==> src/rtl/k16_fb_pkg.sv <==
// Shared defaults and state encoding for the K16 framebuffer write path.
package k16_fb_pkg;

  localparam int K16_ADDR_WIDTH = 11;
  localparam int K16_DATA_WIDTH = 16;

  typedef enum logic [0:0] {
    ST_IDLE = 1'b0,
    ST_FILL = 1'b1
  } fb_state_e;

endpackage

==> src/rtl/k16_fill_gen.sv <==
// Block-fill address/count/value registers; address wraps modulo 2^ADDR_WIDTH.
module k16_fill_gen
  import k16_fb_pkg::*;
#(
  parameter int ADDR_WIDTH = K16_ADDR_WIDTH,
  parameter int DATA_WIDTH = K16_DATA_WIDTH
) (
  input  logic                  clk,
  input  logic                  rst_n,
  input  logic                  load,
  input  logic                  advance,
  input  logic [ADDR_WIDTH-1:0] base,
  input  logic [ADDR_WIDTH:0]   count,
  input  logic [DATA_WIDTH-1:0] value,
  output logic [ADDR_WIDTH-1:0] addr,
  output logic [DATA_WIDTH-1:0] data,
  output logic                  last
);

  localparam logic [ADDR_WIDTH-1:0] ADDR_ONE  = {{(ADDR_WIDTH-1){1'b0}}, 1'b1};
  localparam logic [ADDR_WIDTH:0]   COUNT_ONE = {{ADDR_WIDTH{1'b0}}, 1'b1};

  logic [ADDR_WIDTH-1:0] addr_r;
  logic [ADDR_WIDTH:0]   remain_r;
  logic [DATA_WIDTH-1:0] value_r;

  // Latch a new fill on load, step address and remaining count on advance.
  always_ff @(posedge clk or negedge rst_n) begin
    if (!rst_n) begin
      addr_r   <= {ADDR_WIDTH{1'b0}};
      remain_r <= {(ADDR_WIDTH+1){1'b0}};
      value_r  <= {DATA_WIDTH{1'b0}};
    end else if (load) begin
      addr_r   <= base;
      remain_r <= count;
      value_r  <= value;
    end else if (advance) begin
      addr_r   <= addr_r + ADDR_ONE;
      remain_r <= remain_r - COUNT_ONE;
    end
  end

  assign addr = addr_r;
  assign data = value_r;
  assign last = (remain_r == COUNT_ONE);

endmodule

==> src/rtl/k16_fb_write_arbiter.sv <==
// Framebuffer write port arbiter: CPU writes take priority over block-fill writes.
module k16_fb_write_arbiter
  import k16_fb_pkg::*;
#(
  parameter int ADDR_WIDTH = K16_ADDR_WIDTH,
  parameter int DATA_WIDTH = K16_DATA_WIDTH
) (
  input  logic                  clk,
  input  logic                  rst_n,
  input  logic                  cpu_req,
  input  logic [ADDR_WIDTH-1:0] cpu_addr,
  input  logic [DATA_WIDTH-1:0] cpu_data,
  output logic                  cpu_ack,
  input  logic                  fill_start,
  input  logic [ADDR_WIDTH-1:0] fill_base,
  input  logic [ADDR_WIDTH:0]   fill_count,
  input  logic [DATA_WIDTH-1:0] fill_value,
  output logic                  fill_busy,
  output logic                  fill_done,
  output logic                  fb_we,
  output logic [ADDR_WIDTH-1:0] fb_waddr,
  output logic [DATA_WIDTH-1:0] fb_din
);

  localparam logic [ADDR_WIDTH:0] COUNT_ZERO = {(ADDR_WIDTH+1){1'b0}};

  fb_state_e             state_r, next_state_s;
  logic                  cpu_grant_s, fill_accept_s, load_s, advance_s;
  logic                  we_s, ack_s, done_s, busy_s;
  logic [ADDR_WIDTH-1:0] waddr_s, gen_addr_s;
  logic [DATA_WIDTH-1:0] din_s, gen_data_s;
  logic                  gen_last_s;

  // The registered ack blocks a back-to-back grant, so a held request gets every other slot.
  assign cpu_grant_s   = cpu_req & ~cpu_ack;
  assign fill_accept_s = fill_start & ~fill_busy & (state_r == ST_IDLE);

  k16_fill_gen #(
    .ADDR_WIDTH(ADDR_WIDTH),
    .DATA_WIDTH(DATA_WIDTH)
  ) u_fill_gen (
    .clk    (clk),
    .rst_n  (rst_n),
    .load   (load_s),
    .advance(advance_s),
    .base   (fill_base),
    .count  (fill_count),
    .value  (fill_value),
    .addr   (gen_addr_s),
    .data   (gen_data_s),
    .last   (gen_last_s)
  );

  // Grant decision and next state.
  always_comb begin
    next_state_s = state_r;
    load_s       = 1'b0;
    advance_s    = 1'b0;
    we_s         = 1'b0;
    ack_s        = 1'b0;
    done_s       = 1'b0;
    waddr_s      = fb_waddr;
    din_s        = fb_din;
    case (state_r)
      ST_IDLE: begin
        if (cpu_grant_s) begin
          we_s    = 1'b1;
          ack_s   = 1'b1;
          waddr_s = cpu_addr;
          din_s   = cpu_data;
        end else begin
          we_s = 1'b0;
        end
        if (fill_accept_s && (fill_count != COUNT_ZERO)) begin
          load_s       = 1'b1;
          next_state_s = ST_FILL;
        end else if (fill_accept_s) begin
          done_s = 1'b1;
        end else begin
          next_state_s = ST_IDLE;
        end
      end
      ST_FILL: begin
        if (cpu_grant_s) begin
          we_s    = 1'b1;
          ack_s   = 1'b1;
          waddr_s = cpu_addr;
          din_s   = cpu_data;
        end else begin
          we_s      = 1'b1;
          advance_s = 1'b1;
          waddr_s   = gen_addr_s;
          din_s     = gen_data_s;
          if (gen_last_s) begin
            done_s       = 1'b1;
            next_state_s = ST_IDLE;
          end else begin
            next_state_s = ST_FILL;
          end
        end
      end
      default: next_state_s = ST_IDLE;
    endcase
  end

  // Busy stays high through the cycle that carries the final fill write.
  assign busy_s = (next_state_s == ST_FILL) | (state_r == ST_FILL);

  // State and registered outputs.
  always_ff @(posedge clk or negedge rst_n) begin
    if (!rst_n) begin
      state_r   <= ST_IDLE;
      cpu_ack   <= 1'b0;
      fill_busy <= 1'b0;
      fill_done <= 1'b0;
      fb_we     <= 1'b0;
      fb_waddr  <= {ADDR_WIDTH{1'b0}};
      fb_din    <= {DATA_WIDTH{1'b0}};
    end else begin
      state_r   <= next_state_s;
      cpu_ack   <= ack_s;
      fill_busy <= busy_s;
      fill_done <= done_s;
      fb_we     <= we_s;
      fb_waddr  <= waddr_s;
      fb_din    <= din_s;
    end
  end

endmodule

==> config.mk <==
export PLATFORM = asap7
export DESIGN_NAME = k16_fb_write_arbiter
export DESIGN_NICKNAME = d
export VERILOG_FILES = /design/src/rtl/k16_fb_pkg.sv /design/src/rtl/k16_fill_gen.sv /design/src/rtl/k16_fb_write_arbiter.sv
export SDC_FILE = /design/constraint.sdc
export NUM_CORES = 1
export LEC_CHECK = 0
export ABC_AREA = 1
export BUFFER_PORTS_ARGS = -buffer_cell BUFx2_ASAP7_75t_R
export CAP_MARGIN = 20
export CORE_ASPECT_RATIO = 0.75
export CORE_MARGIN = 1.2
export CORE_UTILIZATION = 50
export CORNER = BC
export CTS_CLUSTER_SIZE = 8
export DETAILED_ROUTE_END_ITERATION = 8
export GPL_TIMING_DRIVEN = 0
export PLACE_DENSITY = 0.78
export SYNTH_ARGS = -nofsm -noshare
export SYNTH_HDL_FRONTEND = slang
export SYNTH_SLANG_ARGS = --single-unit
==> constraint.sdc <==
# times in ps, capacitances in fF
create_clock -name clk -period 180 [get_ports clk]
set_input_delay 0 -clock clk [delete_from_list [all_inputs] [get_ports clk]]
set_output_delay 0 -clock clk [all_outputs]
set_load 1 [all_outputs]
==> flow_summary.toml, run 1 <==
[synth]
ys_seq_elements = 71
synthSimpleGateAreaFrac_pct = 23.1
synth_flop_cell = "DFFASRHQNx1"
synth_compound_area_share_pct = 20.8
yosysMostFrequentCell = "INVx1"
synth_comb_area_leader = "simple AND/OR/NAND/NOR gates"
synth_seq_area_share_pct = 45.4
synth_top_area_share_pct = 45.4
synth.top_cells.by_area = "DFFASRHQNx1, NOR2x1, INVx1"
ys_types = 29
syn_area_per_cell_um2 = 0.139
netlist_area_um2 = 59.2
synthAdderAreaFrac_pct = 0
synth_cells = 425
async_flop_share_pct = 100
yosys_warnings = 1
synthXorXnorAreaFrac_pct = 1.90
yosys.area.top_type = "DFFASRHQNx1"
netlist_top_cells_count = "INVx1, DFFASRHQNx1, NOR2x1"

[floorplanning]
dieArea_um2 = 177
num_io_pins = 101
start_util_pct = 51.7
fp.dieW_um = 15.0
fp-row-count = 34
core-area_um2 = 115
die_y_um = 11.8

[clock_network]
cts-root-buf = "BUFx4"
clkSinkCount = 71
clkTransAtPathRegs_ps = 17
htree_num_levels = 3
ctsLongestPathBuffers = 2
cts_tree = "done"
cts-buffers-inserted = 9
worstSkewPairLatency_ps = 48

[flow_run]
max-cap-violations = 0

[critical_path]
critPathMaxFanout = 10
critPathKind = "flop to flop"
r2r_slack_ps = -3
worstSetupEndpointType = "flop"
required_ps = 214
max_stage_delay_ps = 54
start_kind = "flop"
path_cells = "INVx1 -> AND2x2 -> BUFx3 -> BUFx3 -> AO22x1 -> AO21x1"
cp_data_arrival_time_ps = 217
critical_path_buf_inv_count = 3
cp_slowest_cell = "DFFASRHQNx1"
crit_top_cell = "BUFx3"
cp_top_family = "buffers and inverters"

[power]
power_w = 0.00346
leakagePower_nw = 47.0
peakVddDrop_mv = 12.9
power.density_nw_per_um2 = 37000

[sta]
finalCriticalPeriod_ps = 183
timing.final.ws_setup_ps = -3.22
finalMaxSlewViolations = 0
worst_pin_slew_ps = 106
fmax_mhz = 5460
rsz0062_at_grt = "yes"
setup_viol = 36
whs_ps = 1.73
period_share_pct = 102
hold_viol = 0
slew-limit-headroom_pct = 66.9
skew_ps = 3.22

[placement]
gp_congestion = 0.566
port_buffers = 100
dp_hpwl_um = 1000
post_dp_cell_area_um2 = 71.6

[global_route]
grt_use_total_pct = 10.3
top_usage_layer = "M2"
grt.overflow.total = 0
grt_pass1_wl_um = 2350
grt_pass1_vias = 5035
grt_max_degree = 72
grt_util_m4_pct = 3.11
m2_usage_pct = 23.4
use_m3_pct = 21.0

[routing]
antenna_left = 0
remaining_drc_errors = 0
wl_per_cell_um = 1.91
vias_per_cell = 6.17
drt_iter0_markers = 108
dr.pass1.iters = 4
routed_wl_um = 1770
vias = 5728

[finish]
fin_area_um2 = 93.4
fin_util_pct = 81.5
drive_above_1_share_pct = 49.4
nNetsFinal = 925
area_delta_synth_final_pct = 57.7
n_antenna_cell = 0

[min_path]
hp-class = "primary input to flop"

[status]
status = "finished, violations left"
violations = "setup timing"
==> repair_timing <==
action | 4_1_cts | 5_1_grt
hold buffers | 138 | 97
setup buffers | 8 | 6
endpoints found under the setup margin | 57 | 55
pin swaps | 2 | 2
endpoints found under the hold margin | 67 | 92
gates resized for setup | 11 | 15
==> through the flow <==
stage	worst slack [ps]	TNS (ps)	cells
6_report	-3.22	-59.9	928
5_1_grt	-7.74	-223	928
4_1_cts	-1.22	-1.22	824
3_5_place_dp	-14.6	-345	663
3_3_place_gp	-14.6	-277	663
2_1_floorplan	1.34	0	495
==> layout by cell type (no fill, tap or decap), drive strengths merged <==
cell / count
BUF: 379
INV: 87
DFFASRHQN: 71
TIEHI: 71
NOR2: 55
AO21: 42
NAND2: 40
AO22: 20
NAND3: 19
AOI21: 18
OAI21: 16
AND2: 9
XOR2: 7
AO221: 7
AND3: 5
NOR3: 4
OA21: 3
OAI22: 2
AOI22: 2
OR3: 2
OR4: 1
==> state kept, by name, summed over array words and instances, names as in the netlist <==
| register | flops |
|---|---|
| fb_din | 16 |
| u_fill_gen.data | 16 |
| u_fill_gen.remain_r | 12 |
| fb_waddr | 11 |
| u_fill_gen.addr | 11 |
| cpu_ack | 1 |
| fb_we | 1 |
| fill_busy | 1 |
| fill_done | 1 |
| state_r | 1 |
==> worst paths after layout <==
kind                                                      from                                  to  depth (start not counted)
worst min-delay path                             fill_count[0]  u_fill_gen.remain_r[0]$_DFFE_PN0P_                          6
worst max register to register               state_r$_DFF_PN0_             fb_waddr[1]$_DFFE_PN0P_                          6
max in group asynchronous                                rst_n             fb_waddr[6]$_DFFE_PN0P_                          5
worst max-delay path                         state_r$_DFF_PN0_             fb_waddr[1]$_DFFE_PN0P_                          6
worst min register to register  u_fill_gen.addr[3]$_DFFE_PN0P_      u_fill_gen.addr[3]$_DFFE_PN0P_                          1
min in group asynchronous                                rst_n      u_fill_gen.data[8]$_DFFE_PN0P_                          6
==> metal layers <==
| metal | routed length [um] | vias up |
|---|---|---|
| M5 | 74 | 0 |
| M1 | - | 2145 |
| M7 | 0 | - |
| M6 | 0 | 0 |
| M4 | 209 | 71 |
| M2 | 563 | 3056 |
| M3 | 921 | 456 |
==> area by class of cell <==
cell class                 count  area [um2]
multi-input combinational    252        27.8
sequential                    71        26.9
timing repair buffer         349        26.1
fill                         476        21.1
inverter                      84        3.70
tie                           71        3.11
tap                           68        1.98
buffer                        17        1.79
clock buffer                  13        1.74
clock inverter                 3       0.262
==> power breakdown <==
part / total [W] / switching (W) / internal [W]
Sequential: 0.00118 / 0.000196 / 0.000984
Combinational: 0.00180 / 0.000919 / 0.000877
Clock: 0.000480 / 0.000226 / 0.000254
Total: 0.00346 / 0.00134 / 0.00211
==> worst min-delay path, stage by stage <==
cell     delay [ps]
BUFx2            11
BUFx2            14
BUFx2            14
INVx1             5
BUFx2            12
OAI22x1           6
==> logic make-up after synthesis <==
logic type / count (synthesis)
xor+xnor: 7
flops: 71
other cells: 1
buf+inv: 101
simple gates: 135
compound gates: 110
No activity file was read; power rests on OpenSTA's default activity.
==> run 2, diff against run 1 <==
--- a/config.mk
+++ b/config.mk
@@ -16,6 +16,7 @@
 export DETAILED_ROUTE_END_ITERATION = 8
 export GPL_TIMING_DRIVEN = 0
 export PLACE_DENSITY = 0.78
+export SETUP_SLACK_MARGIN = 5.0
 export SYNTH_ARGS = -nofsm -noshare
 export SYNTH_HDL_FRONTEND = slang
 export SYNTH_SLANG_ARGS = --single-unit
==> run 2 against run 1 <==
  * The run ends with hold timing, setup timing unresolved
  * Cell area rose by 0.30%
  * Clock skew barely moved
  * Critical path type unchanged
  * Largest cell class unchanged
  * Critical endpoint is now u_fill_gen.addr[4]$_DFFE_PN0P_
  * Total power fell by 0.44%
  * Sequential share of layout area fell by 0.085 points
  * Critical path depth rose by 1
  * Utilization rose by 0.24 points
  * Fmax rose by 1.4%
  * Clock-buffer cell count fell by 2
==> flow_summary.toml, run 2 (same netlist as run 1, synthesis figures left out) <==
[power]
leakagePower_nw = 47.9
p_comb_share_pct = 52.5
power.density_nw_per_um2 = 36700
power_frac_clock_pct = 13.2
seq_power_share_pct = 34.3
p_int_w = 0.00209
p_sw_share_pct = 39.2
power.net_switching_w = 0.00135
peakVddDrop_mv = 10.4

[global_route]
grt_use_total_pct = 10.6
m2_usage_pct = 23.4
use_m3_pct = 22.5
grt_max_degree = 72
top_usage_layer = "M2"
grt_pass1_wl_um = 2410
grt.overflow.total = 0
grt_pass1_vias = 4984
grt_util_m4_pct = 3.26

[sta]
setup_viol = 2
finalMaxSlewViolations = 0
fmax_mhz = 5540
period_share_pct = 100
slew-limit-headroom_pct = 66.1
rsz0062_at_grt = "yes"
finalCriticalPeriod_ps = 181
timing.final.ws_setup_ps = -0.657
worst_pin_slew_ps = 109
hold_viol = 1
skew_ps = 3.20
whs_ps = -0.0309

[routing]
dr.pass1.iters = 4
routed_wl_um = 1710
wl_per_cell_um = 1.84
antenna_left = 0
remaining_drc_errors = 0
m2Wirelength_um = 581
wl_m4_um = 186
wl_m3_um = 883
vias = 5641
vias_per_cell = 6.10
drt_iter0_markers = 123

[clock_network]
htree_num_levels = 3
cts-buffers-inserted = 9
worstSkewPairLatency_ps = 48
cts-root-buf = "BUFx4"
cts_tree = "done"
ctsLongestPathBuffers = 2
clkSinkCount = 71
clkTransAtPathRegs_ps = 20

[finish]
drive_above_1_share_pct = 49.6
n_antenna_cell = 0
multi_input_area_um2 = 27.9
nNetsFinal = 922
final_common_cell = "BUFx2"
fin_cells = 925
area_delta_synth_final_pct = 58.1
regArea_um2 = 26.9
final_cell_mix = "BUFx2, INVx1, DFFASRHQNx1, TIEHIx1, NOR2x1"
fillers = 444

[critical_path]
crit_top_cell = "NAND2x1"
critical_path_buf_inv_count = 2
critPathKind = "flop to flop"
max_stage_delay_ps = 54
required_ps = 223
cp_top_family = "simple AND/OR/NAND/NOR gates"
path_cells = "AND3x4 -> INVx3 -> AOI21x1 -> BUFx3 -> NOR2x2 -> NAND2x1 -> NAND2x1"
cp_data_arrival_time_ps = 224
cp_slowest_cell = "DFFASRHQNx1"
start_kind = "flop"
critPathMaxFanout = 8
worstSetupEndpointType = "flop"

[floorplanning]
die_y_um = 11.8
dieArea_um2 = 177
fp-row-count = 34
fp.dieW_um = 15.0
num_io_pins = 101
start_util_pct = 51.7
core-area_um2 = 115

[placement]
gp_congestion = 0.556
dp.cells = 663
port_buffers = 100
dp_hpwl_um = 989
place_ws_ps = -12.8

[flow_run]
max-cap-violations = 0

[status]
status = "finished, violations left"
violations = "hold timing, setup timing"

[min_path]
hp-class = "primary input to flop"
## run 2: area by class of cell
type                            instances  share of cell area, %
Tie cell                               71                   3.32
Clock inverter                          5                  0.483
Timing Repair Buffer                  346                   27.8
Sequential cell                        71                   28.7
Clock buffer                           11                   1.48
Inverter                               84                   3.95
Tap cell                               68                   2.12
Multi-Input combinational cell        252                   29.8
Buffer                                 17                   2.29
## run 2: layer usage
metal / vias up / share of wire (%)
M7: - / 0
M6: 0 / 0
M5: 0 / 3.2
M2: 3010 / 34
M4: 61 / 11
M3: 431 / 52
M1: 2139 / -
## run 2: power by group through the flow
stage	logic [W]	clock network (W)	registers, W
6_report	0.00181	0.000453	0.00118
5_1_grt	0.00188	0.000470	0.00120
4_1_cts	0.00166	0.000450	0.00117
3_5_place_dp	0.00149	0	0.00121
3_3_place_gp	0.00146	0	0.00120
2_1_floorplan	0.00119	0	0.00118
## run 2: worst paths after layout
check                                               start                        endpoint  slack (ps)  cells after the start
max in group asynchronous                           rst_n         fb_waddr[3]$_DFFE_PN0P_         133                      5
hold reg to reg            u_fill_gen.addr[3]$_DFFE_PN0P_  u_fill_gen.addr[3]$_DFFE_PN0P_          45                      1
setup reg to reg                        state_r$_DFF_PN0_  u_fill_gen.addr[4]$_DFFE_PN0P_        -0.7                      7
min in group asynchronous                           rst_n  u_fill_gen.addr[9]$_DFFE_PN0P_         0.7                      5
setup / recovery                        state_r$_DFF_PN0_  u_fill_gen.addr[4]$_DFFE_PN0P_        -0.7                      7
hold / removal                                cpu_data[1]           fb_din[1]$_DFFE_PN0P_       -0.03                      5
## run 2: stage by stage
step / cell area (um2) / power (W) / util, % / TNS, ps / hold slack (ps)
after floorplan: 62.4 / 0.00237 / - / 0 / -16.9
after detailed placement: 71.7 / 0.00269 / 62.6 / -343 / 14.9
after CTS: 85.5 / 0.00328 / 74.6 / 0 / -14.0
after global placement: 71.7 / 0.00266 / 62.6 / -247 / 14.6
after global routing: 93.6 / 0.00355 / 81.8 / -33.7 / -1.31
final: 93.6 / 0.00344 / 81.8 / -0.662 / -0.0309
## run 2: worst min-delay path: stages
cell and delay (ps):
BUFx2 10, BUFx2 12, BUFx2 12, AO21x1 13, BUFx2 13
## run 2: repair_timing
action,in CTS,in global routing
setup buffers,14,7
hold buffers,139,85
endpoints found under the setup margin,61,60
endpoints found under the hold margin,67,88
pin swaps,11,6
resized for setup,16,20
